===== src/rtl/trap_ctrl.sv =====
// trap_ctrl
//   Machine-mode trap controller. It arbitrates synchronous exceptions,
//   masked interrupt lines and mret, and runs a flush handshake with the
//   pipeline. It then commits CSR write data and a PC redirect in a single
//   cycle. The current privilege level is owned here.
//
// Ports
//   clk, rst_n          clock, asynchronous active-low reset
//   exc_en/code/val     synchronous exception request, cause and mtval value
//   irq_pending/enable  level interrupt lines and per-line mie mask
//   mret                mret retiring
//   pc_addr             PC of the faulting or interrupted instruction
//   mtvec               trap vector base; [1:0] selects the mode
//   mepc_current        mepc read from the CSR file
//   mstatus_current     mstatus read from the CSR file
//   flush_ack           pipeline has drained
//   flush_req           request pipeline flush
//   trap_busy           controller is not idle
//   redirect_valid/pc   one-cycle redirect pulse and its target
//   csr_we, *_wdata     one-cycle CSR write strobe and write data
//   priv_lvl            current privilege level
//   is_trap             redirect is a trap entry (1) or an mret (0)
//
// state  | meaning
// -------+-------------------------------------------------------
// IDLE   | waiting for exception / interrupt / mret
// FLUSH  | request latched, flush_req high until flush_ack
// COMMIT | one cycle: CSR write strobe and redirect pulse

module trap_ctrl #(
   parameter int          XLEN       = 64,
   parameter int          NUM_IRQ    = 16,
   parameter int          CAUSE_W    = 5,
   parameter logic [1:0]  RESET_PRIV = 2'b11
) (
   input  logic               clk,
   input  logic               rst_n,
   input  logic               exc_en,
   input  logic [CAUSE_W-1:0] exc_code,
   input  logic [XLEN-1:0]    exc_val,
   input  logic [NUM_IRQ-1:0] irq_pending,
   input  logic [NUM_IRQ-1:0] irq_enable,
   input  logic               mret,
   input  logic [XLEN-1:0]    pc_addr,
   input  logic [XLEN-1:0]    mtvec,
   input  logic [XLEN-1:0]    mepc_current,
   input  logic [XLEN-1:0]    mstatus_current,
   input  logic               flush_ack,
   output logic               flush_req,
   output logic               trap_busy,
   output logic               redirect_valid,
   output logic [XLEN-1:0]    redirect_pc,
   output logic               csr_we,
   output logic [XLEN-1:0]    mepc_wdata,
   output logic [XLEN-1:0]    mcause_wdata,
   output logic [XLEN-1:0]    mtval_wdata,
   output logic [XLEN-1:0]    mstatus_wdata,
   output logic [1:0]         priv_lvl,
   output logic               is_trap
);

   typedef enum logic [1:0] {S_IDLE, S_FLUSH, S_COMMIT} state_t;
   typedef enum logic [1:0] {K_EXC, K_IRQ, K_MRET}      kind_t;

   state_t state, state_nxt;

   kind_t               kind_q;
   logic [CAUSE_W-1:0]  code_q;
   logic [XLEN-1:0]     tval_q;
   logic [XLEN-1:0]     pc_q;

   logic [XLEN-1:0]     mepc_q, mcause_q, mtval_q, mstatus_q, rpc_q;
   logic                is_trap_q;

   logic [NUM_IRQ-1:0]  irq_masked;
   logic                irq_req;
   logic [CAUSE_W-1:0]  irq_sel;
   logic                accept;
   logic                commit;

   logic [XLEN-1:0]     tvec_base, code_ext, trap_pc;
   logic [XLEN-1:0]     mepc_c, mcause_c, mtval_c, mstatus_c, rpc_c;
   logic [XLEN-1:0]     mstatus_trap, mstatus_ret;

   // Interrupt eligibility: M-mode only takes interrupts with MIE set.
   assign irq_masked = irq_pending & irq_enable;
   assign irq_req    = ((priv_lvl != 2'b11) | mstatus_current[3]) & (|irq_masked);

   // Ascending scan so the highest set index is the last one written.
   always_comb begin
      irq_sel = '0;
      for (int i = 0; i < NUM_IRQ; i++) begin
         if (irq_masked[i]) irq_sel = CAUSE_W'(i);
      end
   end

   assign accept = (state == S_IDLE) & (exc_en | irq_req | mret);
   assign commit = (state == S_COMMIT);

   always_comb begin
      state_nxt = state;
      flush_req = 1'b0;
      case (state)
         S_IDLE:   if (accept) state_nxt = S_FLUSH;
         S_FLUSH: begin
            flush_req = 1'b1;
            if (flush_ack) state_nxt = S_COMMIT;
         end
         S_COMMIT: state_nxt = S_IDLE;
         default:  state_nxt = S_IDLE;
      endcase
   end

   assign trap_busy = (state != S_IDLE);

   always_ff @(posedge clk or negedge rst_n) begin
      if (!rst_n) state <= S_IDLE;
      else        state <= state_nxt;
   end

   always_ff @(posedge clk or negedge rst_n) begin
      if (!rst_n) begin
         kind_q <= K_EXC;
         code_q <= '0;
         tval_q <= '0;
         pc_q   <= '0;
      end else if (accept) begin
         pc_q <= {pc_addr[XLEN-1:1], 1'b0};
         if (exc_en) begin
            kind_q <= K_EXC;
            code_q <= exc_code;
            tval_q <= exc_val;
         end else if (irq_req) begin
            kind_q <= K_IRQ;
            code_q <= irq_sel;
            tval_q <= '0;
         end else begin
            kind_q <= K_MRET;
            code_q <= '0;
            tval_q <= '0;
         end
      end
   end

   // Commit-cycle values. mstatus_current is used as seen in COMMIT so that
   // CSR writes landing during the flush are not lost.
   assign tvec_base = {mtvec[XLEN-1:2], 2'b00};
   assign code_ext  = {{(XLEN-CAUSE_W){1'b0}}, code_q};
   assign trap_pc   = ((mtvec[1:0] == 2'b01) && (kind_q == K_IRQ))
                      ? tvec_base + (code_ext << 2) : tvec_base;

   always_comb begin
      mstatus_trap        = mstatus_current;
      mstatus_trap[7]     = mstatus_current[3];
      mstatus_trap[3]     = 1'b0;
      mstatus_trap[12:11] = priv_lvl;

      mstatus_ret         = mstatus_current;
      mstatus_ret[3]      = mstatus_current[7];
      mstatus_ret[7]      = 1'b1;
      mstatus_ret[12:11]  = 2'b00;
   end

   always_comb begin
      if (kind_q == K_MRET) begin
         mepc_c    = mepc_q;
         mcause_c  = mcause_q;
         mtval_c   = mtval_q;
         mstatus_c = mstatus_ret;
         rpc_c     = {mepc_current[XLEN-1:1], 1'b0};
      end else begin
         mepc_c    = pc_q;
         mcause_c  = {(kind_q == K_IRQ), {(XLEN-1-CAUSE_W){1'b0}}, code_q};
         mtval_c   = tval_q;
         mstatus_c = mstatus_trap;
         rpc_c     = trap_pc;
      end
   end

   // Data outputs show the commit values during COMMIT and hold them after.
   always_ff @(posedge clk or negedge rst_n) begin
      if (!rst_n) begin
         mepc_q    <= '0;
         mcause_q  <= '0;
         mtval_q   <= '0;
         mstatus_q <= '0;
         rpc_q     <= '0;
         is_trap_q <= 1'b0;
         priv_lvl  <= RESET_PRIV;
      end else if (commit) begin
         mepc_q    <= mepc_c;
         mcause_q  <= mcause_c;
         mtval_q   <= mtval_c;
         mstatus_q <= mstatus_c;
         rpc_q     <= rpc_c;
         is_trap_q <= (kind_q != K_MRET);
         priv_lvl  <= (kind_q == K_MRET) ? mstatus_current[12:11] : 2'b11;
      end
   end

   assign redirect_valid = commit;
   assign csr_we         = commit;
   assign mepc_wdata     = commit ? mepc_c    : mepc_q;
   assign mcause_wdata   = commit ? mcause_c  : mcause_q;
   assign mtval_wdata    = commit ? mtval_c   : mtval_q;
   assign mstatus_wdata  = commit ? mstatus_c : mstatus_q;
   assign redirect_pc    = commit ? rpc_c     : rpc_q;
   assign is_trap        = commit ? (kind_q != K_MRET) : is_trap_q;

endmodule


===== config.mk =====
export PLATFORM = ihp-sg13g2
export DESIGN_NAME = trap_ctrl
export DESIGN_NICKNAME = d
export VERILOG_FILES = /design/src/rtl/trap_ctrl.sv
export SDC_FILE = /design/constraint.sdc
export NUM_CORES = 1
export LEC_CHECK = 0
export ABC_AREA = 1
export BUFFER_PORTS_ARGS = -buffer_cell sg13g2_buf_2
export CAP_MARGIN = 20
export CORE_AREA = 18 18 350 353
export DETAILED_ROUTE_END_ITERATION = 6
export DIE_AREA = 0 0 368 371
export HOLD_SLACK_MARGIN = 0.03
export PLACE_DENSITY = 0.6
export SYNTH_ARGS = -nofsm -noshare
export SYNTH_HDL_FRONTEND = slang
export SYNTH_SLANG_ARGS = --single-unit
export TNS_END_PERCENT = 100

===== constraint.sdc =====
create_clock -name clk -period 1.4 [get_ports clk]
set_input_delay 0.07 -clock clk [delete_from_list [all_inputs] [get_ports clk]]
set_output_delay 0.07 -clock clk [all_outputs]
set_load 0.03 [all_outputs]

Yosys cells after proc, flatten, opt, wreduce, memory -nomap -nowiden --
Index checks and enable logic that the tools add are counted.
Storage, ports and cells: bits in registers 459, bits of input ports 362, output and inout port bits 327, word-level logic and storage cells 70
Cells by class: add/sub/neg operators 1, equality and inequality tests 9, multiplexer cells 37, bitwise logic cells 6, reduce and logical (&&, ||, !) cells 5
Operators with widths (number):
- 64-bit 2-to-1 mux | 11
- 64-bit by 7-bit adder with 64-bit output | 1
- 5-bit 2-to-1 mux | 12
- 16-bit bitwise AND | 1
- 16-bit OR reduction | 1
- 2-bit 2-to-1 mux | 7
- 13-bit 2-to-1 mux | 1
- 2-bit != test (second input constant) | 4
- 2-bit by 1-bit == test with 1-bit output (second input constant) | 3
- 3-bit 2-to-1 mux | 2
- 2-bit == test (second input constant) | 2
- 2-bit one-hot mux with 2 select lines | 1
- 1-bit 2-to-1 mux | 3
- 1-bit OR | 3
- 1-bit bitwise AND | 2
- 2-bit zero test | 1
- 2-bit AND reduction | 1
- 2-bit nonzero test | 1
- 1-bit logical AND | 1

Depth between registers and ports, before layout --
Gate-level depths: netlist (run 1).
word-level depth 18, depth in mapped cells 17, depth with buffers taken out 17

Worst setup path after synthesis (run 1) --
OpenSTA, ideal clock, no wires.
kind register -> register, from reg code_q[0], to reg rpc_q[33], setup time 220 ps, arrival 1613 ps, required time 1180 ps, slack -433 ps, cell stages (with the launch flop) 12, path buffers 0, clock period less this slack 1833 ps, path through dfrbpq_1 > nand2_2 > o21ai_1 > nand3_1 > a21oi_1 > nand2_1 > inv_1 > nand2_1 > nor2b_1 > nand4_1 > xor2_1 > o21ai_1
On the way: cells in the longest elaborated chain, start to end 4
Ends and longest elaborated chain:
- from (decl) | line 68 | logic [CAUSE_W-1:0] code_q;
- from (signal assigned) | line 131 | code_q <= exc_code;
- from (signal assigned) | line 135 | code_q <= irq_sel;
- 64-bit by 7-bit adder with 64-bit output | line 150 | ? tvec_base + (code_ext << 2) : tvec_base;
- 64-bit 2-to-1 mux | line 150
- 64-bit 2-to-1 mux | line 165 | if (kind_q == K_MRET) begin
- 64-bit 2-to-1 mux
- named net redirect_pc[33] | line 52 | output logic [XLEN-1:0] redirect_pc,
- to (signal assigned) | line 195 | rpc_q <= rpc_c;
- to (decl) | line 72 | logic [XLEN-1:0] mepc_q, mcause_q, mtval_q, mstatus_q, rpc_q;
The timed path passes the listed nets, and every way through them passes these cells. A chain may end at the register's enable or synchronous reset.

Worst setup path in the final report (run 1) --
from reg kind_q[0], to out redirect_pc[59]
On the way: cells in the longest elaborated chain, start to end 5, elaborated cells between the ends (all ways) 6, those cells by class eq/ne (2); mux (3); reduce/logical (1)
Ends and longest elaborated chain:
- from (decl) | line 67 | kind_t kind_q;
- from (signal assigned) | line 123 | kind_q <= K_EXC;
- from (signal assigned) | line 130 | kind_q <= K_EXC;
- from (signal assigned) | line 134 | kind_q <= K_IRQ;
- 2-bit by 1-bit == test with 1-bit output | line 149 | assign trap_pc = ((mtvec[1:0] == 2'b01) && (kind_q == K_IRQ))
- 1-bit logical AND | line 149
- 64-bit 2-to-1 mux | line 150
- 64-bit 2-to-1 mux (*) | line 165
- 64-bit 2-to-1 mux (*)
- to (decl) | line 52
Mark *: on every way between the ends. The rest lies on a longest branch, timed or not.

==> results.tsv, run 1 <==
stage	metric	value	unit
placed_design	dpl.hpwl	85900	um
synthesis	synthCells	1709	
global_route	antenna_found_initial	1	
synthesis	synth_nets	2071	
critical_path	critPathMaxFanout	5	
sta	fin_crit_sh	1.48	
die	rows	88	
routing	metal2Wirelength	58400	um
clock_network	path_clk_slew	0.02	ns
worst_hold_path	hold_depth	4	
synthesis	syn_area_per_cell	20.4	um2
routing	routedWlPerCell	34.7	um
critical_path	required	1.33	ns
worst_hold_path	hp-class	input pin to flip-flop	
global_route	grt_pass1_wl	161000	um
finish	layout-drive-gt1-share	0.340	
sta	setup_ws	-0.679	ns
sta	final.setup.tns	-68.84	ns
routing	vias	18744	
critical_path	r2r_end	rpc_q[12]$_DFF_PN0_	
status	status	complete, but fails checks	
die	n_tap_cell	0	
finish	final_util	0.529	
pwr	vdd_drop_max	17500	uV
sta	hold_viol	0	
die	die_area	137000	um2
critical_path	worstSetupPathType	flip-flop to primary output	
routing	metal4_length	3320	um
sta	worstMarginPinSlew	0.381	ns
sta	finalClockSkew	0.0275	ns
pwr	power_leakage	3880	nW
critical_path	crit_chain	inv_2, nor4_2, buf_2, inv_2, nor3_1, nand3_1, nand2b_2, nor2b_2, nand3_1, xnor2_1, o21ai_1, buf_4	
critical_path	end_kind	primary output	
sta	finalCriticalPeriod	2.08	ns
critical_path	cp_slowest_cell	dfrbpq_1	
synthesis	ys_seq_elements	459	
routing	routed_wl	115000	um
die	die_w	368	um
clock_network	cts_tree	done	
routing	first_pass_iters	4	
placed_design	io_buffers	686	
finish	area_delta_synth_final	67.3	%
global_route	grt_max_degree	17	
critical_path	timing.rr.start	code_q[0]$_DFFE_PN0P_	
sta	setup_viol	322	
global_route	grtUsageTotal	0.104	
routing	dr_wl_metal3	53400	um
routing	route.detailed.drc	0	
critical_path	critPathTopFamily	simple AND/OR/NAND/NOR gates	
die	ios	689	
critical_path	reg2reg_slack	-0.51	ns
clock_network	cts.sinks	459	
sta	drv_fanout	1	
sta	slew_headroom	0.848	
critical_path	worst-path-buf-inv	4	
die	die_y	371	um
critical_path	reg2regPathDepth	20	
synthesis	netlist_area	34900	um2
routing	via_per_inst	5.65	
sta	fmax	481	MHz
clock_network	clk_latency	0.35	ns
clock_network	cts_root_buf	buf_16	
global_route	grt_pass1_vias	19623	
synthesis	ys_warn_count	1	
clock_network	cts_buffers	75	
worst_hold_path	min_from	mepc_current[42]	
pwr	p_per_area	1050	nW/um2
critical_path	startpoint_type	flip-flop	
global_route	grt_overflow_total	0	
critical_path	max_stage_delay	0.18	ns
clock_network	cts.htree.levels	4	
sta	slew_viol_final	0	
placed_design	routabilityCongestion	0.668	
die	start_util	0.316	
sta	rsz0062_at_grt	yes	
worst_hold_path	hold_end	rpc_q[42]$_DFF_PN0_	
synthesis	yosys.cell_types.count	27	
synthesis	ys_seq_area_frac	0.645	
die	coreArea	110000	um2
routing	ant_nets	0	
run	cap_violations	0	
critical_path	crit_arrival	2.01	ns
status	violations	max-fanout violations, negative setup slack	
clock_network	cts_buffer_depth	3	
routing	initialDrtViolationCount	925	
finish	final_nets	3674	
layer usage:
metal   share of wire  global-route usage
Metal2           0.51               0.242
Metal5        0.00045                   0
Metal3           0.46               0.178
Metal4          0.029             0.00459
worst max-delay path by stage:
stage                           endpoint  cells after the start                  start  slack (ns)
floorplan            rpc_q[52]$_DFF_PN0_                     13  code_q[0]$_DFFE_PN0P_       -0.37
global placement         redirect_pc[59]                     12  code_q[1]$_DFFE_PN0P_       -0.41
detailed placement  pc_q[27]$_DFFE_PN0P_                     15          irq_enable[4]       -0.47
CTS                      redirect_pc[48]                     15  code_q[0]$_DFFE_PN0P_       -0.75
global route             redirect_pc[33]                     14  code_q[0]$_DFFE_PN0P_       -0.89
finish                   redirect_pc[59]                     12  kind_q[0]$_DFFE_PN0P_       -0.68
placed cells by master, fill, tap and decap left out, types with 4 or more instances in the layout:
cell	n
buf_2	565
buf_1	475
dfrbpq_1	455
dlygate4sd3_1	265
o21ai_1	207
nand2_1	168
buf_8	164
mux2_1	159
inv_1	133
buf_4	116
buf_16	113
nand3_1	96
a22oi_1	60
nor2b_2	49
nand2_2	39
mux2_2	31
nor3_1	27
nor2_1	27
xnor2_1	26
nor2b_1	19
xor2_1	17
a21oi_1	15
nand2b_1	15
nor2_2	14
inv_2	10
nand4_1	10
nor3_2	10
nor4_1	9
a21oi_2	6
dfrbpq_2	4
worst min-delay path: cells and delay by family:
family	cells	cell delay [ns]
AO/OA/AOI/OAI	2	0.11
buffers and inverters	2	0.14
stage by stage:
stage	setup WS [ns]	power (mW)	area [um2]	hold WS [ns]	cells
2_1_floorplan	-0.366	35.1	35000	0.163	1709
3_3_place_gp	-0.411	42.7	45200	0.243	2793
3_5_place_dp	-0.468	42.9	45200	0.245	2797
4_1_cts	-0.748	58.3	55900	-0.0341	3252
5_1_grt	-0.890	63.2	58300	0.0558	3318
6_report	-0.679	61.1	58300	0.0581	3318
sequential cells by signal, indices dropped and copies added (netlist names):
signal and flops:
mcause_q 64, rpc_q 64, mtval_q 64, kind_q 2, is_trap_q 1, tval_q 64, pc_q 63, mstatus_q 64
code_q 5, priv_lvl 2, mepc_q 64, state 2
cell families after synthesis:
kind of cell              Yosys count  share of synthesized area
and+or+nand+nor                   491                      0.117
DFF                               459                      0.645
AOI/OAI and AO/OA                 292                     0.0794
buffers and inverters             234                     0.0418
muxes                             190                     0.0989
xor gates and xnor gates           43                     0.0179
cell usage after synthesis:
library cell / n / area share
nor4_1: 10 / 0.0031
nand2b_1: 17 / 0.0044
a22oi_1: 60 / 0.019
mux2_1: 189 / 0.098
mux2_2: 1 / 0.00057
nor3_1: 35 / 0.0091
nor2_1: 39 / 0.0081
buf_1: 87 / 0.018
buf_8: 1 / 0.00068
xnor2_1: 26 / 0.011
nand3_1: 96 / 0.025
nand2_2: 3 / 0.00094
nand2_1: 204 / 0.042
and3_1: 4 / 0.0015
dfrbpq_1: 459 / 0.64
xor2_1: 17 / 0.0071
inv_2: 1 / 0.00021
nor2b_1: 68 / 0.018
nor3_2: 2 / 0.00094
and2_1: 1 / 0.00026
nor2_2: 2 / 0.00062
nand4_1: 10 / 0.0031
a21oi_1: 21 / 0.0055
inv_1: 143 / 0.022
a21o_1: 4 / 0.0015
buf_2: 2 / 0.00052
o21ai_1: 207 / 0.054
timing repair:
action	4_1_cts	5_1_grt
gates resized for setup	251	344
setup buffers	125	110
setup endpoints to repair	546	415
hold endpoints to repair	250	0
pin swaps	67	104
hold buffers	265	0
layout make-up:
class,count,area [um2]
antenna,1,5.44
clock buffer,82,3720
fill,5712,52000
inverter,144,815
multi-input combinational,1016,11500
sequential,459,22500
timing repair buffer,1616,19900
power by group:
group / switching [mW] / total, mW / internal [mW]
registers: 1.05 / 25.8 / 24.7
clock network: 4.23 / 12.7 / 8.50
logic: 11.5 / 22.6 / 11.1
total: 16.8 / 61.1 / 44.3
(Power assumes the default switching activity.)
==> run 2, diff against run 1 <==
CORE_AREA = 18 18 367 336   (was 18 18 350 353)
DIE_AREA = 0 0 385 354   (was 0 0 368 371)
==> results.tsv, run 2 (synthesis gave the netlist of run 1 again) <==
stage	metric	value	unit	change
placed_design	place_area	45500	um2	was 45200 um2
clock_network	cts.sinks	459		unchanged
sta	slew_viol_final	0		unchanged
clock_network	cts_root_buf	buf_16		unchanged
sta	setup_ws	-0.778	ns	was -0.679 ns
placed_design	routabilityCongestion	0.626		was 0.668
critical_path	timing.rr.start	code_q[2]$_DFFE_PN0P_		was code_q[0]$_DFFE_PN0P_
sta	finalCriticalPeriod	2.18	ns	was 2.08 ns
global_route	grt_overflow_total	0		unchanged
clock_network	cts.htree.levels	4		unchanged
critical_path	critPathTopFamily	simple AND/OR/NAND/NOR gates		unchanged
sta	setup_viol	358		was 322
pwr	power	65.5	mW	was 61.1 mW
clock_network	cts_tree	done		unchanged
critical_path	worstSetupPathType	flip-flop to primary output		unchanged
clock_network	cts_buffer_depth	3		unchanged
critical_path	crit_chain	nand2_1, nor2b_1, nand3_1, buf_4, a21oi_2, nand3_1, nor3_2, nand3_1, buf_2, nor2b_2, xor2_1, nand2_2, nand2_2, buf_8		was inv_2, nor4_2, buf_2, inv_2, nor3_1, nand3_1, nand2b_2, nor2b_2, nand3_1, xnor2_1, o21ai_1, buf_4
die	rows	83		was 88
die	coreArea	109000	um2	was 110000 um2
pwr	power_leakage	3690	nW	was 3880 nW
global_route	grtUsageTotal	0.110		was 0.104
global_route	grt_use_metal3	0.179		was 0.178
sta	worstMarginPinSlew	0.423	ns	was 0.381 ns
critical_path	cp_slowest_cell	nand3_1		was dfrbpq_1
routing	first_pass_iters	7		was 4
critical_path	critPathMaxFanout	3		was 5
placed_design	post-place-ws	-0.373	ns	was -0.468 ns
run	cap_violations	0		unchanged
routing	route.detailed.drc	0		unchanged
critical_path	path_common_cell	nand3_1		
die	ios	689		unchanged
finish	layout-drive-gt1-share	0.356		was 0.340
die	die_y	354	um	was 371 um
finish	final_cell_mix	560 x buf_2, 540 x buf_1, 454 x dfrbpq_1		was 565 x buf_2, 475 x buf_1, 455 x dfrbpq_1
global_route	use_metal2	0.262		was 0.242
finish	final_nets	3836		was 3674
sta	finalClockSkew	0.0323	ns	was 0.0275 ns
routing	metal4_length	6070	um	was 3320 um
routing	metal2Wirelength	65600	um	was 58400 um
sta	hold_viol	0		unchanged
worst_hold_path	hp-class	input pin to flip-flop		unchanged
critical_path	crit_arrival	2.11	ns	was 2.01 ns
placed_design	dpl.hpwl	88300	um	was 85900 um
pwr	vdd_drop_max	20400	uV	was 17500 uV
global_route	grt_max_degree	17		unchanged
critical_path	startpoint	code_q[2]$_DFFE_PN0P_		was kind_q[0]$_DFFE_PN0P_
clock_network	path_clk_slew	0.03	ns	was 0.02 ns
critical_path	startpoint_type	flip-flop		unchanged
clock_network	clk_latency	0.35	ns	about the same
pwr	p_per_area	1040	nW/um2	was 1050 nW/um2
placed_design	io_buffers	686		unchanged
critical_path	worst-path-buf-inv	3		was 4
routing	via_per_inst	5.80		was 5.65
sta	rsz0062_at_grt	yes		unchanged
global_route	busiest_layer	Metal2		unchanged
sta	fmax	459	MHz	was 481 MHz
die	die_w	385	um	was 368 um
global_route	grt_pass1_wl	169000	um	was 161000 um
routing	initialDrtViolationCount	1324		was 925
finish	area_delta_synth_final	80.4	%	was 67.3%
critical_path	required	1.33	ns	about the same
routing	ant_nets	0		unchanged
sta	fin_crit_sh	1.56		was 1.48
finish	final_area	62900	um2	was 58300 um2
sta	slew_headroom	0.831		was 0.848
critical_path	end_kind	primary output		unchanged
routing	routed_wl	128000	um	was 115000 um
die	start_util	0.319		was 0.316
die	n_tap_cell	0		unchanged
clock_network	cts_buffers	75		unchanged
global_route	grtUsagemetal4	0.00508		was 0.00459
finish	final_util	0.576		was 0.529
critical_path	max_stage_delay	0.20	ns	was 0.18 ns
sta	drv_fanout	1		unchanged
status	violations	max-fanout violations, negative setup slack		unchanged
die	die_area	136000	um2	was 137000 um2
status	status	complete, but fails checks		unchanged
routing	dr_wl_metal3	56200	um	was 53400 um
finish	final_common_cell	buf_2		unchanged
routing	vias	20177		was 18.7k
global_route	antenna_found_initial	0		was 1
finish	diodes	0		was 1
global_route	grt_pass1_vias	20339		was 19.6k
routing	routedWlPerCell	36.8	um	was 34.7 um
sta	final.setup.tns	-76.84	ns	was -68.84 ns
worst_hold_path	min_from	mepc_current[17]		was mepc_current[42]
[run 2: cell types whose count changed in the layout (fill, tap and decap cells not counted), moves of 2 or more]
| cell | change |
|---|---|
| buf_1 | +65 |
| buf_16 | +64 |
| buf_2 | -5 |
| buf_4 | -44 |
| buf_8 | +63 |
| dlygate4sd3_1 | +19 |
| inv_1 | +2 |
| inv_2 | -4 |
| mux2_1 | -25 |
| mux2_2 | +25 |
| nor2b_1 | -7 |
| nor2b_2 | +7 |
[run 2: stage by stage]
| step | hold WS, ns | std cells |
|---|---|---|
| floorplan | 0.163 | 1709 |
| global placement | 0.245 | 2804 |
| detailed placement | 0.246 | 2809 |
| CTS | 0.0355 | 3374 |
| global route | 0.0353 | 3479 |
| finish | 0.0555 | 3479 |
[run 2: worst paths after layout]
| path | cells after the start | to | slack [ns] |
|---|---|---|---|
| min in group asynchronous | 2 | mcause_q[54]$_DFF_PN0_ | 0.19 |
| setup reg to reg | 14 | rpc_q[63]$_DFF_PN0_ | -0.49 |
| max in group asynchronous | 5 | mcause_q[18]$_DFF_PN0_ | 0.64 |
| setup / recovery | 14 | redirect_pc[63] | -0.78 |
| hold / removal | 4 | rpc_q[17]$_DFF_PN0_ | 0.06 |
| hold reg to reg | 1 | mcause_q[61]$_DFF_PN0_ | 0.27 |
[run 2: what timing repair did]
action / 4_1_cts / 5_1_grt
setup buffers: 222 / 215
resized for setup: 510 / 408
endpoints found under the setup margin: 547 / 537
hold buffers: 267 / 17
endpoints found under the hold margin: 249 / 17
pin swaps: 91 / 135
[run 2: report_power, final]
part / total [mW] / switching, mW / internal, mW
clock: 12.8 / 4.26 / 8.50
sequential: 26.0 / 1.20 / 24.8
combinational: 26.8 / 12.7 / 14.1
[run 2: tightest hold or removal path: cells and delay by family]
family / cells / cell delay [ns]
AO/OA/AOI/OAI: 2 / 0.11
buffers and inverters: 2 / 0.13
[run 2: routing by layer]
layer / part of all wire / vias up
Metal1: - / 9703
Metal3: 0.44 / 732
Metal2: 0.51 / 9722
Metal5: 0.0022 / -
Metal4: 0.047 / 20
[run 2: final cells by class]
| cell class | instances | area, um2 |
|---|---|---|
| fillers | 5171 | 46400 |
| repair buffers | 1778 | 24300 |
| flip-flops and latches | 459 | 22500 |
| multi-input cells | 1016 | 11500 |
| clock buffers | 82 | 3720 |
| inverters | 144 | 826 |
